<file path="src/rtl/alu_share_arbiter.sv">
`default_nettype none
// ============================================================================
//  Module      : alu_share_arbiter
//  Description : Time-shares one combinational ALU between two requesters.
//                Round-robin arbitration picks one request at a time. Its
//                operands are held in registers so the ALU inputs stay
//                constant for a full execute cycle. The ALU result and flags
//                are captured and returned on a valid/ready response channel,
//                tagged with the ID of the requester.
//  Revision    : 1.0 - initial release
// ----------------------------------------------------------------------------
//  Ports
//    clk                     system clock, rising edge
//    reset                   asynchronous reset, active low
//    req{0,1}_valid/ready    request handshake, one per requester
//    req{0,1}_op/a/b         ALU op code and operands of each requester
//    alu_a/alu_b/alu_cntrl   registered operands and op select to the ALU
//    alu_result/alu_flags    combinational ALU outputs {N,Z,V,C}
//    resp_valid/ready        response handshake
//    resp_id/result/flags    captured response, tagged with requester ID
//    resp_err                op code was illegal (result/flags forced to 0)
// ============================================================================
module alu_share_arbiter #(
    parameter int WIDTH = 64
) (
    input  logic             clk,
    input  logic             reset,

    input  logic             req0_valid,
    output logic             req0_ready,
    input  logic [2:0]       req0_op,
    input  logic [WIDTH-1:0] req0_a,
    input  logic [WIDTH-1:0] req0_b,

    input  logic             req1_valid,
    output logic             req1_ready,
    input  logic [2:0]       req1_op,
    input  logic [WIDTH-1:0] req1_a,
    input  logic [WIDTH-1:0] req1_b,

    output logic [WIDTH-1:0] alu_a,
    output logic [WIDTH-1:0] alu_b,
    output logic [2:0]       alu_cntrl,
    input  logic [WIDTH-1:0] alu_result,
    input  logic [3:0]       alu_flags,

    output logic             resp_valid,
    input  logic             resp_ready,
    output logic             resp_id,
    output logic [WIDTH-1:0] resp_result,
    output logic [3:0]       resp_flags,
    output logic             resp_err
);

    // ------------------------------------------------------------------
    // State encoding
    // ------------------------------------------------------------------
    localparam logic [1:0] S_IDLE = 2'd0;
    localparam logic [1:0] S_EXEC = 2'd1;
    localparam logic [1:0] S_RESP = 2'd2;

    // Op codes the ALU mux implements; 001 and 111 are not legal.
    localparam logic [2:0] C_OP_PASSB = 3'b000;
    localparam logic [2:0] C_OP_ADD   = 3'b010;
    localparam logic [2:0] C_OP_SUB   = 3'b011;
    localparam logic [2:0] C_OP_AND   = 3'b100;
    localparam logic [2:0] C_OP_OR    = 3'b101;
    localparam logic [2:0] C_OP_XOR   = 3'b110;

    logic [1:0]       r_state;
    logic [1:0]       w_next_state;

    logic             r_last_grant;
    logic [2:0]       r_op;
    logic [WIDTH-1:0] r_a;
    logic [WIDTH-1:0] r_b;
    logic             r_id;

    logic             r_resp_id;
    logic [WIDTH-1:0] r_resp_result;
    logic [3:0]       r_resp_flags;
    logic             r_resp_err;

    logic             w_grant0;
    logic             w_grant1;
    logic             w_accept;
    logic             w_op_legal;

    // ------------------------------------------------------------------
    // Round-robin grant. If only one requester is valid, it wins. If both
    // are valid, the one that was not granted last time wins. Exactly one
    // of the two grants can be high.
    // ------------------------------------------------------------------
    always_comb begin
        w_grant0 = req0_valid & (~req1_valid | r_last_grant);
        w_grant1 = req1_valid & (~req0_valid | ~r_last_grant);
    end

    always_comb begin
        w_op_legal = 1'b0;
        case (r_op)
            C_OP_PASSB, C_OP_ADD, C_OP_SUB,
            C_OP_AND, C_OP_OR, C_OP_XOR: w_op_legal = 1'b1;
            default:                     w_op_legal = 1'b0;
        endcase
    end

    // ------------------------------------------------------------------
    // FSM: state register
    // ------------------------------------------------------------------
    always_ff @(posedge clk or negedge reset) begin
        if (!reset) begin
            r_state <= S_IDLE;
        end else begin
            r_state <= w_next_state;
        end
    end

    // ------------------------------------------------------------------
    // FSM: next-state logic
    // ------------------------------------------------------------------
    always_comb begin
        w_next_state = r_state;
        case (r_state)
            S_IDLE:  if (w_accept)   w_next_state = S_EXEC;
            S_EXEC:                  w_next_state = S_RESP;
            S_RESP:  if (resp_ready) w_next_state = S_IDLE;
            default:                 w_next_state = S_IDLE;
        endcase
    end

    // ------------------------------------------------------------------
    // FSM: outputs. Ready is also gated by reset, so that all outputs
    // read 0 as soon as reset is asserted, even while requesters are
    // still driving valid.
    // ------------------------------------------------------------------
    always_comb begin
        req0_ready = 1'b0;
        req1_ready = 1'b0;
        resp_valid = 1'b0;
        w_accept   = 1'b0;
        case (r_state)
            S_IDLE: begin
                req0_ready = w_grant0 & reset;
                req1_ready = w_grant1 & reset;
                w_accept   = w_grant0 | w_grant1;
            end
            S_RESP: begin
                resp_valid = 1'b1;
            end
            default: begin
                req0_ready = 1'b0;
                req1_ready = 1'b0;
                resp_valid = 1'b0;
                w_accept   = 1'b0;
            end
        endcase
    end

    // ------------------------------------------------------------------
    // Operand capture. These registers only change on an accepted
    // request, so the ALU inputs stay at their last values in IDLE and
    // RESP and do not glitch between ops.
    // ------------------------------------------------------------------
    always_ff @(posedge clk or negedge reset) begin
        if (!reset) begin
            r_last_grant <= 1'b1;
            r_op         <= 3'd0;
            r_a          <= '0;
            r_b          <= '0;
            r_id         <= 1'b0;
        end else if ((r_state == S_IDLE) && w_accept) begin
            r_last_grant <= w_grant1;
            r_id         <= w_grant1;
            r_op         <= w_grant1 ? req1_op : req0_op;
            r_a          <= w_grant1 ? req1_a  : req0_a;
            r_b          <= w_grant1 ? req1_b  : req0_b;
        end
    end

    // ------------------------------------------------------------------
    // Response capture at the end of the single EXEC cycle. For an
    // illegal op, whatever the ALU mux returns is discarded.
    // ------------------------------------------------------------------
    always_ff @(posedge clk or negedge reset) begin
        if (!reset) begin
            r_resp_id     <= 1'b0;
            r_resp_result <= '0;
            r_resp_flags  <= 4'd0;
            r_resp_err    <= 1'b0;
        end else if (r_state == S_EXEC) begin
            r_resp_id <= r_id;
            if (w_op_legal) begin
                r_resp_result <= alu_result;
                r_resp_flags  <= alu_flags;
                r_resp_err    <= 1'b0;
            end else begin
                r_resp_result <= '0;
                r_resp_flags  <= 4'd0;
                r_resp_err    <= 1'b1;
            end
        end
    end

    assign alu_a       = r_a;
    assign alu_b       = r_b;
    assign alu_cntrl   = r_op;

    assign resp_id     = r_resp_id;
    assign resp_result = r_resp_result;
    assign resp_flags  = r_resp_flags;
    assign resp_err    = r_resp_err;

endmodule
`default_nettype wire
</file>
<file path="config.mk">
export PLATFORM = asap7
export DESIGN_NAME = alu_share_arbiter
export DESIGN_NICKNAME = d
export VERILOG_FILES = /design/src/rtl/alu_share_arbiter.sv
export SDC_FILE = /design/constraint.sdc
export NUM_CORES = 1
export LEC_CHECK = 0
export ABC_AREA = 1
export BUFFER_PORTS_ARGS = -buffer_cell BUFx2_ASAP7_75t_R
export CORE_ASPECT_RATIO = 1.75
export CORE_MARGIN = 0.5
export CORE_UTILIZATION = 55
export CORNER = TC
export DETAILED_ROUTE_END_ITERATION = 6
export GPL_TIMING_DRIVEN = 1
export PLACE_DENSITY = 0.95
export SLEW_MARGIN = 15
export SYNTH_ARGS = -nofsm -noshare
export SYNTH_HDL_FRONTEND = slang
export SYNTH_SLANG_ARGS = --single-unit
export TNS_END_PERCENT = 100
</file>
<file path="constraint.sdc">
# times in ps, capacitances in fF
create_clock -name clk -period 563 [get_ports clk]
set_input_delay 28.15 -clock clk [delete_from_list [all_inputs] [get_ports clk]]
set_output_delay 28.15 -clock clk [all_outputs]
set_load 1 [all_outputs]
</file>
======== Yosys cells after proc, flatten, opt, wreduce, memory -nomap -nowiden ========
Index checks and enable logic that the tools add are counted.
storage, ports and cells
  output and inout bits ................... 204
  input bits .............................. 335
  flip-flop bits (word level) ............. 205
  logic and storage cells ................. 48
cells by class
  bitwise logic cells ..................... 10
  reduce and logical (&&, ||, !) cells .... 5
  muxes and demuxes ....................... 14
  equality and inequality tests ........... 9
operator list
  kind                                                                   number
  64-bit two-way mux                                                     3
  3-bit equality test, second input constant                             3
  3-bit by 2-bit equality test with 1-bit output, second input constant  2
  1-bit two-way mux                                                      6
  2-bit one-hot mux with 3 select lines                                  1
  6-bit OR reduction                                                     1
  1-bit AND                                                              4
  2-bit two-way mux                                                      2
  4-bit two-way mux                                                      1
  2-bit inequality test, second input constant                           2
  3-bit logical NOT                                                      1
  3-bit two-way mux                                                      1
  1-bit NOT                                                              3
  1-bit bitwise OR                                                       3
  2-bit by 1-bit equality test with 1-bit output, second input constant  1
  2-bit equality test, second input constant                             1
  2-bit logical NOT                                                      1
  2-bit AND reduction                                                    1
  1-bit logical AND                                                      1

======== Depth between registers and ports, before layout ========
Gate-level depths: netlist of the first run.
  depth in word-level cells ............... 7
  mapped depth ............................ 7
  depth with buffers taken out ............ 5

======== Worst setup path before layout of the first run ========
No wires, ideal clock.
  path kind ............................... register to register
  start ................................... register r_state[1]
  end ..................................... register r_a[0] (netlist: alu_a[0])
  required time ........................... 538.1 ps
  stages on the path, launching flop included .. 7
  library setup time ...................... 24.9 ps
  arrival time ............................ 229.1 ps
  buffers on the path ..................... 3
  period minus slack after synthesis ...... 254.0 ps
  slack ................................... 309.0 ps
  path through ............................ DFFASRHQNx1 > NAND2x1 > BUFx3 > BUFx2 > BUFx2 > OAI21x1 > OAI21x1
between the ends
  cells in the longest elaborated chain, start to end .. 3
RTL lines
  item                    line      source
  from (decl)             70        logic [1:0] r_state;
  from (signal assigned)  115       r_state <= w_next_state;
  2-bit logical NOT *     142, 172
  1-bit two-way mux       142       case (r_state)
  1-bit logical AND *     172       end else if ((r_state == S_IDLE) && w_accept) begin
  to (signal assigned)    176       r_a <= w_grant1 ? req1_a : req0_a;
  to (decl)               75        logic [WIDTH-1:0] r_a;
Every way passes the cells marked *; elsewhere a longest branch is shown, timed or not.
A chain may end at the register's enable or synchronous reset.

======== Worst setup path after layout of the first run ========
Ends and elaborated chain as after synthesis.

==> metrics.txt, run 1 <==
crit path DAT=439 ps; crit path max fanout=52; footprint of the multi-input gates=about 83 sq um; Worst R2R Setup Slack=186 ps; Starting Density=0.5556; share of cells above drive strength 1=0.5004; Synth area leaders=DFFASRHQNx1 (43%), OAI21x1 (30%), AOI21x1 (8.6%); Worst Path Required=about 630 ps; DRC=0; antenna viol nets, final=0; ys async rst share=1.000; Top FF cell, synth=DFFASRHQNx1; Cell Count, Final, Fillers Out=2906; Distinct cells, synth=17; RR Startpoint=r_state[1]; failing checks=max-slew violations; Setup crit start kind=flip-flop; Max IR drop VDD=0.006136 V; Routed wire per std cell=between 2 and 3 um; Sink Count=205; Power Total=3154 uW; Synth Instances=1273; row count=88; synth warn=1; final setup skew=8.032 ps; ANT cells=0; Syn Std Cell Area=178.9 sq um; Yosys reg bits=205; Max Freq=2654 MHz; Avg Inst Size Synth=0.1405 sq um; clock root buffer=BUFx8; Die X=approximately 15 um; setup bufs post-CTS=0; power density over the cells=~11000 mW/mm^2; number of fillers in the final layout=744; Final #Nets=3060; slew margin rel.=-0.4892; vias=21620; sequential element share of the synthesized area=0.4344; Initial DRC Count=approximately 660; Final Max Tran Viols=82; # resized after CTS=0; Worst setup EP type=flip-flop; maxcap violations=0; final setup violation count=0; Slew @ Worst Pin=476.6 ps; period utilization=0.6693; Tmin final=approximately 380 ps; HPWL Detailed=3414 um; origin of the worst setup path=r_state[1]; HP Start=alu_result[48]; top cells by count, synth=OAI21x1 (466), DFFASRHQNx1 (205), INVx1 (205), NAND2x1 (143), AOI21x1 (132); critical path type=flip-flop to flip-flop; 1st-pass router iterations=6; IO Pins=539; grt total ovfl=0; worst skew pair latency=82 ps; Leak=about 0.20 uW; Hold Crit Depth=5; vias per cell=7.440; Final Hold Viols=0; most frequent cell after synthesis=OAI21x1; setup TNS=0 ps; Clock Path Buffers=3; worst r2r path cells=7; aggregate global-route resource usage=0.2076; # placed instances=2103; Hold Slack=1.177 ps; largest net degree at the start of global routing=136; TritonCTS clock tree=built; P&R area growth vs syn=61.93%; core footprint=about 320 sq um; vias in the first global route=17050; Worst Hold Path EP=resp_result[48]; outcome=finished, violations left; HP Class=primary input to flip-flop; port bufs=538; area leader, netlist=DFFASRHQNx1; Die ar.=~360 sq um; Reg clk slew, reported paths=23 ps; RSZ-0062 raised after global routing=false; first-pass GRT wire length=9454 um; Die Ht=approximately 25 um; CTS buffer count=12; RD Place Congestion=0.6035; register area=77.71 sq um; Routed WL=8318 um; H-tree depth=1; share of the synthesized area in the top cell type=0.4344; worst r2r dst=alu_a[0]
cell type report:
type                            count  share of cell area
Tie cell                          205             0.03095
Inverter                          207             0.03145
Clock buffer                       15             0.01429
Multi-Input combinational cell    753              0.2882
Tap cell                          176             0.01771
Clock inverter                      4            0.002063
Timing Repair Buffer             1341              0.3471
Sequential cell                   205              0.2682
cell usage in the layout (no fill, tap or decap), drive strengths merged:
cell	n
AO21	2
INV	210
AND3	3
DFFASRHQN	205
AOI21	132
AND2	1
NAND2	143
BUF	1356
NAND3	1
NOR2	5
TIEHI	205
CKINVDC	1
OAI21	466
sequential cells by signal, indices dropped and copies added (netlist names):
register      cells
alu_a            64
alu_b            64
resp_result      64
resp_flags        4
alu_cntrl         3
r_state           2
r_id              1
r_last_grant      1
resp_err          1
resp_id           1
critical path: stages (launching register included):
cell and delay [ps]:
DFFASRHQNx1 81, NAND2x1 39, BUFx10 41, BUFx24 46, BUFx24 44, OAI21x1 24, OAI21x1 19, BUFx2 23
power by group:
part	internal, uW	switching [uW]	leakage, uW
Combinational	783	1210	0.162
Clock	160	162	0.00692
Sequential	734	101	0.0351
Total	1680	1480	0.204
per-stage QoR:
stage,worst slack [ps],util,instance area (sq um)
6_report,186.2,0.8996,289.7
5_1_grt,186.0,0.8996,289.7
4_1_cts,205.1,0.8140,262.1
3_5_place_dp,239.8,0.7026,226.3
3_3_place_gp,243.5,0.7026,226.3
2_1_floorplan,309.0,-,187.8
worst max path at each step:
| stage | cells past startpoint | slack, ps | to |
|---|---|---|---|
| after floorplan | 6 | 309 | alu_a[0] |
| after global placement | 6 | 243 | alu_b[54] |
| after detailed placement | 6 | 240 | alu_b[51] |
| after CTS | 5 | 205 | req1_ready |
| after global routing | 7 | 186 | alu_a[0] |
| final | 7 | 186 | alu_a[0] |
cells by family after synthesis:
kind of cell	Yosys count	share of synthesized area
AO/OA/AOI/OAI	600	0.3908
flip-flops	205	0.4344
buffers and inverters	314	0.09869
AND/OR/NAND/NOR	153	0.07587
other	1	0.0002445
routing by layer:
layer	wire length [um]	vias to the layer above	share of wire	global-route usage
M1	-	6810	-	-
M2	1834	10750	0.22	0.4045
M3	4198	3398	0.50	0.4471
M4	1600	639	0.19	0.08823
M5	660	24	0.079	0.07516
M6	19	4	0.0023	0
M7	6	-	0.00072	0.001997
repair_timing:
item / CTS / global route
hold buffers: 427 / 353
hold endpoints to repair: 272 / 271
setup endpoints to repair: 0 / 0
Note: power is estimated with default switching activity, not from simulation.
==> run 2, diff against run 1 <==
- CORE_UTILIZATION: 55 -> 51
- PLACE_DENSITY: 0.95 -> 0.91
- clock period: 563 -> 380 ps (I/O delays scaled with it)
==> metrics.txt, run 2 (same netlist as run 1, synthesis figures left out) <==
Routed wire per std cell=2.681 um; RR Startpoint=r_state[1]; slew margin rel.=-0.1759; critical path type=flip-flop to flip-flop; most frequent cells in the layout=BUFx2 (1481), OAI21x1 (466), DFFASRHQNx1 (205), TIEHIx1 (205), INVx1 (204); clock root buffer=BUFx8; Sink Count=205; Die Ht=25.78 um; Int Power=roughly 2500 uW; Clock Path Buffers=3; HPWL Detailed=between 3000 and 4000 um; first-pass GRT wire length=9117 um; HP Class=primary input to flip-flop; worst skew pair latency=84 ps; Die X=around 15 um; grt total ovfl=0; Worst setup EP type=flip-flop; Seq pwr share=0.262; Max IR drop VDD=~0.0064 V; register area=77.71 sq um; Routed WL=8256 um; aggregate global-route resource usage=0.1827; antenna viol nets, final=0; 1st-pass router iterations=5; core footprint=between 300 and 400 sq um; DRC=0; final setup violation count=51; RD Place Congestion=approximately 0.6; vias per cell=7.171; Reg clk slew, reported paths=19 ps; post-layout worst setup margin=-19.93 ps; Hold Slack=-20.84 ps; share of cells above drive strength 1=0.5293; Final Max Tran Viols=47; failing checks=negative hold slack, max-slew violations, negative setup slack; switching power=2178 uW; commonest non-fill, non-tap cell in the layout=BUFx2; setup TNS=-595.8 ps; vias=22090; H-tree depth=1; origin of the worst setup path=r_state[1]; IO Pins=539; number of fillers in the final layout=roughly 860; Slew @ Worst Pin=~380 ps; Final Hold Viols=27; crit path max fanout=90; Initial DRC Count=slightly below 600; row count=91; vias in the first global route=16950; crit path DAT=460 ps; period utilization=1.052; footprint of the multi-input gates=83.50 sq um; Die ar.=390.7 sq um; Net Sw Frac=0.4624; power density over the cells=15600 mW/mm^2; WL M2=1863 um; Tmin final=399.9 ps; port bufs=roughly 540; Starting Density=0.5167; Final #Nets=between 3000 and 4000; Max Freq=~2500 MHz; outcome=finished, violations left; CTS buffer count=12; maxcap violations=0; final setup skew=10.55 ps; largest net degree at the start of global routing=136; M3 WL=4280 um; TritonCTS clock tree=built; ANT cells=0; Clk pwr share=0.098; Setup crit start kind=flip-flop; P&R area growth vs syn=68.80%; Leak=0.2180 uW; Worst Path Required=440 ps; HP Start=req1_b[52]; M4 wire length=1531 um; pre-CTS setup slack=~100 ps; Comb pwr share=0.640
-- run 2: path summary, 6_finish.rpt --
check	end	slack [ps]	cells after the start
setup / recovery	alu_b[47]	-20	6
hold / removal	alu_b[52]	-21	4
setup reg to reg	alu_b[47]	-20	6
hold reg to reg	resp_result[48]	74	3
max in group asynchronous	r_last_grant	272	5
min in group asynchronous	resp_result[26]	7	5
-- run 2: stage by stage --
stage | cell area [sq um] | std cells | util | power, uW
floorplan | 187.8 | 1477 | - | 2878
global placement | 228.1 | 2117 | 0.6588 | 3435
detailed placement | 228.1 | 2117 | 0.6588 | 3478
CTS | 264.0 | 2564 | 0.7624 | 4206
global route | 302.0 | 3080 | 0.8721 | 4786
finish | 302.0 | 3080 | 0.8721 | 4711
-- run 2: per-layer routing --
| layer | vias up | share of wire | global-route usage |
|---|---|---|---|
| M4 | 544 | 0.19 | 0.06551 |
| M1 | 7146 | - | - |
| M2 | 11090 | 0.23 | 0.3684 |
| M6 | 2 | 0.00036 | 0 |
| M3 | 3303 | 0.52 | 0.3966 |
| M7 | - | 0.00061 | 0 |
| M5 | 6 | 0.069 | 0.06153 |
-- run 2: final cells by class --
type	instances	area share
Clock buffer	15	0.01246
Clock inverter	4	0.003042
Inverter	207	0.03017
Multi-Input combinational cell	753	0.2765
Sequential cell	205	0.2573
Tap cell	182	0.01757
Tie cell	205	0.02969
Timing Repair Buffer	1509	0.3732
-- run 2: power by group through the flow --
| stage | clock network, uW | registers, uW | logic, uW |
|---|---|---|---|
| finish | 461 | 1240 | 3010 |
| global route | 468 | 1240 | 3080 |
| global placement | 0 | 1200 | 2240 |
| floorplan | 0 | 1190 | 1690 |
| CTS | 451 | 1190 | 2570 |
| detailed placement | 0 | 1200 | 2270 |
-- run 2: what timing repair did --
action / in CTS / in global routing
gates resized for setup: 0 / 0
hold buffers: 428 / 515
setup buffers: 0 / 0
hold endpoints to repair: 244 / 185
-- run 2: critical path, stage by stage (launching register included) --
cell and delay (ps):
DFFASRHQNx1 81, NAND2x1 46, BUFx24 46, BUFx24 37, OAI21x1 32, OAI21x1 16, BUFx2 20
